File: config.mk
export PLATFORM = ihp-sg13g2
export DESIGN_NAME = query_rx
export DESIGN_NICKNAME = d
export VERILOG_FILES = /design/src/rtl/query_rx.sv
export SDC_FILE = /design/constraint.sdc
export NUM_CORES = 1
export LEC_CHECK = 0
export ABC_AREA = 1
export BUFFER_PORTS_ARGS = -buffer_cell sg13g2_buf_2
export CAP_MARGIN = 5
export CORE_ASPECT_RATIO = 1.1
export CORE_UTILIZATION = 55
export CTS_BUF_LIST = sg13g2_buf_8
export DETAILED_ROUTE_END_ITERATION = 10
export PLACE_DENSITY_LB_ADDON = 0.08
export SYNTH_ARGS = -nofsm -noshare
export SYNTH_HDL_FRONTEND = slang
export SYNTH_SLANG_ARGS = --single-unit
File: constraint.sdc
create_clock -name clk -period 1.3 [get_ports clk]
set_input_delay 0.13 -clock clk [delete_from_list [all_inputs] [get_ports clk]]
set_output_delay 0.13 -clock clk [all_outputs]
set_load 0.05 [all_outputs]
File: src/rtl/query_rx.sv
// query_rx: frames a 22-bit Gen2 Query command from decoded PIE bits.
// The frame is a 4-bit command prefix, 13 parameter bits and a 5-bit CRC.
// CRC-5 runs over the whole frame, CRC bits included, so a good frame
// leaves a zero residue. A good Query latches its fields for the tag control FSM.
//
// Ports:
//   clk          system clock, rising edge
//   reset_n      asynchronous active-low reset
//   frame_start  one-cycle pulse: delimiter + RTcal seen, (re)start framing
//   bit_valid    one-cycle strobe qualifying bit_data
//   bit_data     decoded bit, MSB first
//   query_valid  pulse: Query with good CRC, fields valid in the same cycle
//   crc_err      pulse: Query with bad CRC
//   not_query    pulse: prefix did not match CMD_CODE
//   dr, m, trext, sel, session, target, q : latched Query fields
module query_rx #(
  parameter logic [3:0] CMD_CODE   = 4'b1000,
  parameter logic [4:0] CRC_PRESET = 5'b01001
) (
  input  logic       clk,
  input  logic       reset_n,
  input  logic       frame_start,
  input  logic       bit_valid,
  input  logic       bit_data,
  output logic       query_valid,
  output logic       crc_err,
  output logic       not_query,
  output logic       dr,
  output logic [1:0] m,
  output logic       trext,
  output logic [1:0] sel,
  output logic [1:0] session,
  output logic       target,
  output logic [3:0] q
);

  localparam int unsigned FRAME_W = 22;
  localparam int unsigned HDR_W   = 4;
  localparam int unsigned CNT_W   = 5;
  localparam int unsigned CRC_W   = 5;

  typedef enum logic [1:0] {
    IDLE = 2'd0,
    HDR  = 2'd1,
    BODY = 2'd2,
    HOLD = 2'd3
  } state_e;

  state_e             state_q;
  logic [CNT_W-1:0]   cnt_q,   cnt_d;
  logic [FRAME_W-1:0] shift_q, shift_d;
  logic [CRC_W-1:0]   crc_q,   crc_d;
  logic               fb;
  logic               unused_shift;

  // Values the registers take if the current bit is accepted.
  always_comb begin
    fb      = bit_data ^ crc_q[4];
    crc_d   = {crc_q[3], crc_q[2] ^ fb, crc_q[1], crc_q[0], fb};
    shift_d = {shift_q[FRAME_W-2:0], bit_data};
    cnt_d   = cnt_q + CNT_W'(1);
  end

  // Prefix and CRC bits of the shifted frame are never loaded into fields.
  assign unused_shift = ^{shift_q[FRAME_W-1], shift_d[21:18], shift_d[4]};

  // Framing FSM, CRC, shift register, result pulses and field registers.
  always_ff @(posedge clk or negedge reset_n) begin
    if (!reset_n) begin
      state_q     <= IDLE;
      cnt_q       <= '0;
      shift_q     <= '0;
      crc_q       <= CRC_PRESET;
      query_valid <= 1'b0;
      crc_err     <= 1'b0;
      not_query   <= 1'b0;
      dr          <= 1'b0;
      m           <= 2'b00;
      trext       <= 1'b0;
      sel         <= 2'b00;
      session     <= 2'b00;
      target      <= 1'b0;
      q           <= 4'b0000;
    end else begin
      query_valid <= 1'b0;
      crc_err     <= 1'b0;
      not_query   <= 1'b0;
      if (frame_start) begin
        // Restart wins over a coincident bit; any partial frame is dropped quietly.
        state_q <= HDR;
        cnt_q   <= '0;
        shift_q <= '0;
        crc_q   <= CRC_PRESET;
      end else if (bit_valid && (state_q == HDR || state_q == BODY)) begin
        shift_q <= shift_d;
        cnt_q   <= cnt_d;
        crc_q   <= crc_d;
        if (state_q == HDR && cnt_q == CNT_W'(HDR_W - 1)) begin
          if (shift_d[HDR_W-1:0] != CMD_CODE) begin
            not_query <= 1'b1;
            state_q   <= HOLD;
          end else begin
            state_q <= BODY;
          end
        end else if (state_q == BODY && cnt_q == CNT_W'(FRAME_W - 1)) begin
          state_q <= HOLD;
          if (crc_d == '0) begin
            query_valid <= 1'b1;
            dr          <= shift_d[17];
            m           <= shift_d[16:15];
            trext       <= shift_d[14];
            sel         <= shift_d[13:12];
            session     <= shift_d[11:10];
            target      <= shift_d[9];
            q           <= shift_d[8:5];
          end else begin
            crc_err <= 1'b1;
          end
        end
      end
    end
  end

endmodule

==> key figures, run 1 <==
Clock network
  – Clk slew on worst S/H paths: 0.03 ns
  – CTS tree: built
  – Root Buffer: buf_8
  – CTS sink count: between 40 and 50
  – Post-CTS Hold Fix Bufs: 0
  – CTS H-tree depth: 3
  – TritonCTS buffer count: 9
  – Deepest clock path buffer count: 2
  – Clock Latency Late Sink: about 0.17 ns
  – Postcts setup bufs: 0

Synth
  – Synth Net Count: around 210
  – Register area share after synthesis: 63.2%
  – YS warnings: 1
  – Syn Inst Count: approximately 210
  – Syn Area/Cell: 16.8 um2
  – Synth cell types: 16
  – Flops & latches, synth: 45
  – Mapped cell area: approximately 0.0035 mm2

Worst hold path
  – Worst hold path class: in -> reg

Finish
  – Fin util: between 60% and 70%
  – Number of fill cells in the layout: 301
  – Finished Cell Area: 0.00402 mm2
  – Area delta synth->final: 15.3%
  – Diode count: 0
  – Commonest non-fill, non-tap cell in the layout: nand2_1
  – Share of cells above drive strength 1: about 16%
  – Nets@finish: between 200 and 300
  – Most frequent cells in the layout: nand2_1 (65), dfrbpq_1 (45), buf_2 (25)

Global route
  – Global-route wire length before repair: about 9000 um
  – GRT Overall Usage: 6.05%
  – Vias in the first global route: between 1,500 and 2,000
  – Total global routing overflow: 0
  – Largest net degree at the start of global routing: 9
  – Antenna violations before repair: 0

Detailed routing
  – Routed wire length: between 5000 and 6000 um
  – Post-DR wirelength/cell: around 20 um
  – Routed vias: 1,443
  – Drt first pass iters: 4
  – Routed Antenna Nets: 0
  – # DRC: 0
  – Number of DRC markers in iteration 0: 45
  – DR vias/cell: around 5.7

STA
  – Setup Skew: 0.00321 ns
  – Max-fanout violation count: 0
  – Tcrit/Tclk final: about nine tenths
  – Final Hold Vio Count: 0
  – Final slew viol count: 0
  – Final-report setup violation count: 0
  – Setup Total Neg Slack: 0 ns
  – F_max: between 800 and 900 MHz
  – Unrepaired setup endpoints after global routing: false
  – Slew @ Worst Pin: 0.227 ns
  – Worst rel slew slack: ~90%
  – Min Tclk post-route: between 1 and 1.5 ns

Placement
  – IO Port Bufs: 20
  – Post-DP HPWL: about 4000 um
  – Post-DP Area: 0.00379 mm2
  – RD Place Congestion: ~0.45

Setup path
  – Setup crit end kind: flip-flop
  – Worst path arrival time: 1.22 ns
  – CP max stage cell: dfrbpq_1
  – Worst EP required: ~1.4 ns
  – CP bufs+invs: 1
  – Delay-heaviest family, CP: simple AND/OR/NAND/NOR gates
  – Most frequent CP cell: nand3_1
  – Crit path largest cell delay: around 0.21 ns
  – Crit Path Max Fanout: 8
  – Worst path cell trace: xor2_1 -> nand3_1 -> nor2_2 -> buf_1 -> nand3_1 -> nand2_1
  – CP Launch Type: flip-flop
  – Critical path type: reg -> reg

Floorplanning
  – Site Rows: 21
  – Die Span X: approximately 110 um
  – Tap cells: 0
  – Initial core utilization: 58.3%
  – Die area: 0.0131 mm2
  – Io pins: 21
  – Die Span Y: 119 um
  – Core region area: roughly 0.0060 mm2

Power
  – Leakage: 0.143 uW
  – Sequential power share: about two thirds
  – Combinational share of power: approximately 3.5%
  – Power per cell area: just over 700 mW/mm2
  – Internal power: about 2500 uW
  – Clock Power Share: roughly 30%
  – Net Sw Power: approximately 410 uW
  – Sw frac: 14.2%
  – VDD IR max: roughly 10 mV

Run status
  – Status: finished, final reports clean

Run
  – Max-cap violations: 0
==> routing by layer <==
metal / vias up / GRT usage [%] / routed length (um)
Metal2: 639 / 15.4 / 2810
Metal5: - / 0 / 0
Metal3: 19 / 9.56 / 2230
Metal1: 785 / - / -
Metal4: 0 / 0 / 121
==> worst paths after layout <==
| kind | startpoint | endpoint | slack (ns) | depth (start not counted) |
|---|---|---|---|---|
| min in group asynchronous | reset_n | crc_q[3] | 0.19 | 1 |
| min | frame_start | state_q[1] | 0.12 | 2 |
| max reg2reg | state_q[0] | q[1] | 0.14 | 6 |
| max in group asynchronous | reset_n | shift_q[9] | 0.69 | 3 |
| max | state_q[0] | q[1] | 0.14 | 6 |
| min reg2reg | dr | dr | 0.28 | 2 |
==> registers in the layout, indices dropped and copies added, names as in the netlist <==
name / flops
dr: 1
state_q: 2
crc_err: 1
trext: 1
q: 4
target: 1
cnt_q: 5
m: 2
crc_q: 5
session: 2
query_valid: 1
sel: 2
not_query: 1
shift_q: 17
==> cell families (layout without fill, tap and decap cells) <==
| kind of cell | count (synthesis) | in the layout | share of synthesized area [%] |
|---|---|---|---|
| AND/OR/NAND/NOR | 108 | 108 | 24.2 |
| XOR/XNOR | 4 | 4 | 1.66 |
| buffers and inverters | 27 | 71 | 4.68 |
| flip-flops | 45 | 45 | 63.2 |
| AO/OA/AOI/OAI | 24 | 24 | 6.24 |
==> cell usage after synthesis, drive strengths merged <==
cell type | n | area (um2)
xnor2 | 3 | 43.5
nor2b | 3 | 27.2
nand3 | 18 | 163
nor3 | 6 | 54.4
xor2 | 1 | 14.5
buf | 7 | 54.4
o21ai | 23 | 209
nor2 | 12 | 90.7
dfrbpq | 45 | 2200
nand2b | 2 | 18.1
inv | 20 | 109
nand2 | 67 | 490
a21oi | 1 | 9.07
==> power groups by stage <==
stage               logic (uW)  clock network, uW  registers [uW]
CTS                        101                868            1910
floorplan                 50.1                  0            1930
global route               115                917            1910
global placement          95.7                  0            1930
detailed placement         100                  0            1930
finish                     101                843            1910
==> area by class of cell <==
cell class / count / area [um2] / area share (%)
flip-flops and latches: 45 / 2200 / 54.8
multi-input cells: 136 / 1120 / 27.9
repair buffers: 39 / 357 / 8.89
clock buffers: 9 / 212 / 5.28
inverters: 20 / 109 / 2.71
clock inverters: 3 / 16.3 / 0.406
==> through the flow <==
stage	power, uW	std cells	setup WS (ns)	hold slack, ns
detailed placement	2030	241	-0.0585	0.277
finish	2860	252	0.135	0.116
floorplan	1980	208	0.281	0.183
CTS	2880	253	0.0117	0.110
global placement	2030	239	0.207	0.274
global route	2950	252	0.0267	0.113
==> timing repair <==
| item | CTS | global route |
|---|---|---|
| pin swaps | 0 | 1 |
| endpoints found under the hold margin | 0 | 0 |
| gates resized for setup | 1 | 2 |
| endpoints found under the setup margin | 8 | 8 |
No activity file was read; power rests on OpenSTA's default activity.
==> run 2, diff against run 1 <==
==> constraint.sdc (replaced) <==
create_clock -name clk -period 1.3 [get_ports clk]
set_input_delay 0 -clock clk [delete_from_list [all_inputs] [get_ports clk]]
set_output_delay 0 -clock clk [all_outputs]
set_load 0.05 [all_outputs]
==> run 2 against run 1 <==
Net effect:
- critical path type unchanged
- clock power up 0.6%
- hold slack worse by 0.072 ns
- largest power group unchanged
- sequential cell count unchanged
==> key figures, run 2 (same netlist as run 1, synthesis figures left out) <==
Power
  – Sw frac: 14.4% (+0.20 points)
  – Internal power: 2450 uW (about the same)
  – Clock Power Share: 29.6% (about the same)
  – Power per cell area: 708 mW/mm2 (-0.44%)
  – Leakage: 0.144 uW (+0.40%)
  – Combinational share of power: 3.6% (about the same)
  – Sequential power share: 66.8% (-0.2 points)
  – Net Sw Power: 413 uW (+1.7%)
  – VDD IR max: 5.07 mV (-49%)

STA
  – Final slew viol count: 0 (unchanged)
  – Worst rel slew slack: 91.0% (+0.099 points)
  – F_max: 848 MHz (-1.2%)
  – Final-report setup violation count: 0 (unchanged)
  – Setup Skew: 0.00251 ns (-0.000703 ns)
  – Max-fanout violation count: 0 (unchanged)
  – Tcrit/Tclk final: 90.7% (+1.1 points)
  – Setup Total Neg Slack: 0 ns (unchanged)
  – Slew @ Worst Pin: 0.225 ns (-0.00248 ns)
  – Min Tclk post-route: 1.18 ns (+0.0146 ns)
  – Final Hold Vio Count: 0 (unchanged)

Placement
  – Post-DP HPWL: 4110 um (+3.6%)
  – IO Port Bufs: 20 (unchanged)
  – RD Place Congestion: 0.456 (+0.24%)

Finish
  – Diode count: 0 (unchanged)
  – Biggest regs: shift_q (17), cnt_q (5), crc_q (5)
  – Commonest non-fill, non-tap cell in the layout: nand2_1
  – Top reg by flops: shift_q
  – Most frequent cells in the layout: nand2_1 (65), dfrbpq_1 (45), buf_2 (27)
  – Share of cells above drive strength 1: 16.5% (+0.20 points)
  – Fin util: 67.7% (+0.45 points)
  – Nets@finish: 259 (+1.2%)
  – Area delta synth->final: 16.1%
  – Number of fill cells in the layout: 292 (-3.0%)
  – Number of flip-flops in the largest register: 17 (unchanged)

Setup path
  – Worst EP required: 1.34 ns (about the same)
  – Worst path arrival time: 1.22 ns (about the same)
  – CP Launch Type: flip-flop
  – Register-to-Register Path Depth: 6 (unchanged)
  – Flop2flop setup slack: 0.12 ns (about the same)
  – Critical path type: reg -> reg
  – RR Startpoint: state_q[0]
  – Reg-to-reg endpoint: crc_q[1]
  – Setup crit end kind: flip-flop
  – Crit Path Max Fanout: 8 (unchanged)

Floorplanning
  – Site Rows: 21 (unchanged)
  – Io pins: 21 (unchanged)
  – Die area: 0.0131 mm2 (unchanged)
  – Core region area: 0.00598 mm2 (unchanged)
  – Die Span X: 111 um (unchanged)
  – Tap cells: 0 (unchanged)
  – Die Span Y: 119 um (unchanged)
  – Initial core utilization: 58.3% (unchanged)

Detailed routing
  – DR vias/cell: 5.65 (-1.3%)
  – Number of DRC markers in iteration 0: 49 (+8.9%)
  – Metal4 Wirelength: 90 um (-26%)
  – Drt first pass iters: 4 (unchanged)
  – Routed wire length: 5480 um (+6.2%)
  – Post-DR wirelength/cell: 21.5 um (+5.0%)
  – Metal2 wire length: 3160 um (+13%)
  – Routed wl Metal3: 2210 um (-0.90%)
  – Routed vias: 1,441 (-0.14%)
  – # DRC: 0 (unchanged)
  – Routed Antenna Nets: 0 (unchanged)

Global route
  – GRT Overall Usage: 6.42% (+0.36 points)
  – Vias in the first global route: 1,497 (-1.4%)
  – Antenna violations before repair: 0 (unchanged)
  – Largest net degree at the start of global routing: 9 (unchanged)
  – Total global routing overflow: 0 (unchanged)
  – Global-route wire length before repair: 9100 um (+3.4%)

Worst hold path
  – Worst hold path class: in -> reg
  – Min-Delay Endpoint: shift_q[0]
  – Hold_sp: bit_data
  – Worst hold path cell count: 3 (+1)

Clock network
  – CTS tree: built
  – Deepest clock path buffer count: 2 (unchanged)
  – CTS sink count: 45 (unchanged)
  – CTS H-tree depth: 3 (unchanged)
  – Clk slew on worst S/H paths: 0.03 ns (about the same)
  – Root Buffer: buf_8
  – Clock Latency Late Sink: 0.17 ns (about the same)
  – TritonCTS buffer count: 9 (unchanged)

Run status
  – Status: finished, final reports clean

Run
  – Max-cap violations: 0 (unchanged)
## run 2: cell count changes in the layout (fill, tap and decap cells not counted)
cell           delta
buf_2             +2
buf_1             +1
buf_4             -1
dlygate4sd3_1     +1
## run 2: cell type report
class	count	area [um2]	share of cell area (%)
Sequential cell	45	2200	54.4
Multi-Input combinational cell	136	1120	27.7
Timing Repair Buffer	42	385	9.50
Clock buffer	9	212	5.24
Inverter	20	109	2.69
Clock inverter	3	16.3	0.403
## run 2: layer usage
metal / global-route usage [%] / share of wire, %
Metal2: 17.1 / 58
Metal3: 9.56 / 40
Metal5: 0 / 0.38
Metal4: 0 / 1.6
## run 2: repair_timing
action                                  4_1_cts  5_1_grt
pin swaps                                     0        2
gates cloned                                  0        0
hold endpoints to repair                      4        0
hold buffers                                  1        0
setup buffers                                 0        3
resized for setup                             1        3
endpoints found under the setup margin        8       16
## run 2: power groups by stage
| stage | combinational [uW] | sequential [uW] | clock (uW) |
|---|---|---|---|
| 2_1_floorplan | 50.1 | 1930 | 0 |
| 3_3_place_gp | 94.6 | 1930 | 0 |
| 3_5_place_dp | 98.5 | 1930 | 0 |
| 4_1_cts | 102 | 1910 | 872 |
| 5_1_grt | 116 | 1910 | 927 |
| 6_report | 103 | 1910 | 848 |
## run 2: worst max-delay path by stage
stage                from         end  slack [ns]  depth (start not counted)
3_5_place_dp   state_q[0]  shift_q[4]      -0.006                          8
4_1_cts        state_q[0]    crc_q[2]        0.03                          8
2_1_floorplan  state_q[0]          dr        0.28                          7
6_report       state_q[0]    crc_q[1]        0.12                          6
3_3_place_gp   state_q[0]        q[3]        0.12                          7
5_1_grt        state_q[0]    crc_q[1]      -0.003                          6
## run 2: critical path, stage by stage, from the launching register on
cell,delay (ns)
dfrbpq_1,0.23
xor2_1,0.17
nand3_1,0.19
inv_1,0.17
buf_2,0.16
nand2_1,0.09
o21ai_1,0.05
## run 2: per-stage QoR
step                      cells  hold slack [ns]  setup slack, ns  power (uW)  instance area (um2)
final                       255           0.0447            0.120        2870                 4050
after global routing        255           0.0390         -0.00314        2960                 4050
after CTS                   253           0.0351           0.0267        2890                 4020
after detailed placement    240            0.153         -0.00639        2030                 3780
after global placement      238            0.150            0.122        2020                 3760
after floorplan             208           0.0527            0.281        1980                 3490
==> run 3, diff against run 2 <==
--- a/config.mk
+++ b/config.mk
@@ -6,12 +6,12 @@
 export NUM_CORES = 1
 export LEC_CHECK = 0
 export ABC_AREA = 1
-export BUFFER_PORTS_ARGS = -buffer_cell sg13g2_buf_2
 export CAP_MARGIN = 5
 export CORE_ASPECT_RATIO = 1.1
 export CORE_UTILIZATION = 55
-export CTS_BUF_LIST = sg13g2_buf_8
+export CTS_BUF_LIST = sg13g2_buf_4 sg13g2_buf_8 sg13g2_buf_16
 export DETAILED_ROUTE_END_ITERATION = 10
+export DONT_BUFFER_PORTS = 1
 export PLACE_DENSITY_LB_ADDON = 0.08
 export SYNTH_ARGS = -nofsm -noshare
 export SYNTH_HDL_FRONTEND = slang
==> run 3 against run 2 <==
Net effect:
- cell area decreased by 6.3%
- core utilization decreased by 4.3 points
- the flow now finishes with violations (max-fanout violations)
- clock power decreased by 34%
- non-clock buffer count decreased by 24
- global-route usage decreased by 0.43 points
- sequential cell count unchanged
- combinational power about the same
- die area unchanged
- first-iteration DRC count decreased by 16%
==> key figures, run 3 (same netlist as run 1, synthesis figures left out) <==
Run status
  – Status: complete, but fails checks
  – Failing checks: max-fanout violations

STA
  – Setup Total Neg Slack: 0 ns (unchanged)
  – Setup Skew: 0.00492 ns (+0.00241 ns)
  – Min Tclk post-route: 1.17 ns (-0.00582 ns)
  – Max-fanout violation count: 1 (+1)
  – Final slew viol count: 0 (unchanged)
  – F_max: 852 MHz (+0.50%)
  – Slew @ Worst Pin: 0.242 ns (+0.0173 ns)
  – Final Hold Vio Count: 0 (unchanged)
  – Worst rel slew slack: 90.3% (-0.69 points)
  – Final-report setup violation count: 0 (unchanged)
  – Tcrit/Tclk final: 90.3% (-0.45 points)
  – Unrepaired setup endpoints after global routing: false

Worst hold path
  – Worst hold path class: in -> reg

Power
  – Overall power: 2570 uW (-10%)
  – Leakage: 0.156 uW (+8.5%)
  – Sequential power share: 74.4% (+7.6 points)
  – Sw frac: 14.5% (+0.11 points)
  – Net Sw Power: 373 uW (-9.8%)
  – Internal power: 2190 uW (-11%)
  – Combinational share of power: 4.0% (+0.4 points)
  – VDD IR max: 7.15 mV (+41%)
  – Power per cell area: 676 mW/mm2 (-4.4%)
  – Clock Power Share: 21.7% (-7.9 points)

Setup path
  – Crit path launch: state_q[0]
  – RR Startpoint: state_q[0]
  – Flop2flop setup slack: 0.13 ns (about the same)
  – Reg-to-reg endpoint: shift_q[14]
  – Register-to-Register Path Depth: 7 (+1)
  – Worst EP required: 1.39 ns (+0.05 ns)
  – Worst path arrival time: 1.27 ns (+0.05 ns)
  – Crit Path Max Fanout: 8 (unchanged)
  – CP Launch Type: flip-flop
  – Critical Path Sink: shift_q[14]
  – Setup crit end kind: flip-flop
  – Critical path type: reg -> reg

Floorplanning
  – Initial core utilization: 58.3% (unchanged)
  – Core region area: 0.00598 mm2 (unchanged)
  – Die area: 0.0131 mm2 (unchanged)
  – Die Span X: 111 um (unchanged)
  – Tap cells: 0 (unchanged)
  – Die Span Y: 119 um (unchanged)
  – Io pins: 21 (unchanged)
  – Site Rows: 21 (unchanged)

Placement
  – RD Place Congestion: 0.452 (-0.92%)
  – IO Port Bufs: 0 (-100%)
  – Post-DP HPWL: 3740 um (-9.0%)

Clock network
  – TritonCTS buffer count: 9 (unchanged)
  – CTS sink count: 45 (unchanged)
  – CTS tree: built
  – Postcts setup bufs: 0 (unchanged)
  – CTS H-tree depth: 3 (unchanged)
  – Deepest clock path buffer count: 2 (unchanged)
  – Root Buffer: buf_4
  – Clock Latency Late Sink: 0.23 ns (+0.06 ns)
  – Clk slew on worst S/H paths: 0.05 ns (+0.02 ns)

Global route
  – Vias in the first global route: 1,432 (-4.3%)
  – Total global routing overflow: 0 (unchanged)
  – GRT Overall Usage: 5.99% (-0.43 points)
  – Global-route wire length before repair: 8560 um (-5.9%)
  – Antenna violations before repair: 0 (unchanged)
  – Largest net degree at the start of global routing: 46 (+37)

Detailed routing
  – Routed Antenna Nets: 0 (unchanged)
  – # DRC: 0 (unchanged)
  – DR vias/cell: 5.98 (+5.9%)
  – Routed wire length: 5110 um (-6.8%)
  – Post-DR wirelength/cell: 22.1 um (+2.9%)
  – Routed vias: 1,382 (-4.1%)
  – Number of DRC markers in iteration 0: 41 (-16%)
  – Drt first pass iters: 4 (unchanged)

Finish
  – Most frequent cells in the layout: nand2_1 (66), dfrbpq_1 (45), inv_1 (23), o21ai_1 (23), nand3_1 (18)
  – Share of cells above drive strength 1: 7.36% (-9.1 points)
  – Commonest non-fill, non-tap cell in the layout: nand2_1
  – Area delta synth->final: 8.79%
  – Diode count: 0 (unchanged)
  – Top reg by flops: shift_q
  – Biggest regs: shift_q (17), cnt_q (5), crc_q (5)
  – Nets@finish: 235 (-9.3%)
  – Number of flip-flops in the largest register: 17 (unchanged)

Run
  – Max-cap violations: 0 (unchanged)
[run 3: cell count changes in the layout (fill, tap and decap cells not counted), sizes merged]
cell	previous run	this run
buf	50	23
dlygate4sd3	1	4
[run 3: through the flow]
step,instances,util [%],setup WS (ns),hold slack (ns),cell area [um2]
after floorplan,208,-,0.281,0.0527,3490
after global placement,214,59.1,0.101,0.0550,3530
after detailed placement,214,59.1,0.109,0.0607,3530
after CTS,229,62.4,0.0673,-0.121,3730
after global routing,231,63.4,0.00282,0.0178,3790
final,231,63.4,0.126,0.0170,3790
[run 3: area by class of cell]
class	instances	area, um2
Fill cell	300	2190
Clock buffer	9	131
Timing Repair Buffer	18	214
Clock inverter	3	16.3
Sequential cell	45	2200
Multi-Input combinational cell	136	1120
Inverter	20	109
[run 3: repair_timing]
action / 4_1_cts / 5_1_grt
hold buffers: 3 / 2
endpoints found under the setup margin: 0 / 8
endpoints found under the hold margin: 54 / 45
gates resized for setup: 0 / 1
[run 3: how the worst min path moves through the flow]
stage / slack (ns) / endpoint / start / cells past startpoint
CTS: -0.12 / shift_q[1] / reset_n / 0
floorplan: 0.05 / state_q[1] / frame_start / 1
detailed placement: 0.06 / state_q[1] / frame_start / 1
global route: 0.02 / not_query / bit_data / 4
finish: 0.02 / not_query / bit_data / 4
global placement: 0.06 / state_q[1] / frame_start / 1
[run 3: power by group through the flow]
stage               clock [uW]  sequential [uW]  combinational (uW)
floorplan                    0             1930                50.1
global placement             0             1930                67.2
detailed placement           0             1930                69.6
CTS                        572             1910                77.2
global route               632             1910                 114
finish                     556             1910                 102
[run 3: worst max-delay path: stages, from the launching register on]
cell	delay [ns]
dfrbpq_1	0.22
xor2_1	0.15
nand3_1	0.14
buf_2	0.16
inv_1	0.10
buf_1	0.14
nand2_1	0.08
o21ai_1	0.05
[run 3: metal layers]
metal   GRT usage [%]  wire length [um]  share of wire, %  up-vias
Metal2           15.8              2810                55      621
Metal3           9.04              2190                43       21
Metal5              0                 0                 0        -
Metal4              0               110               2.2        0
Metal1              -                 -                 -      740
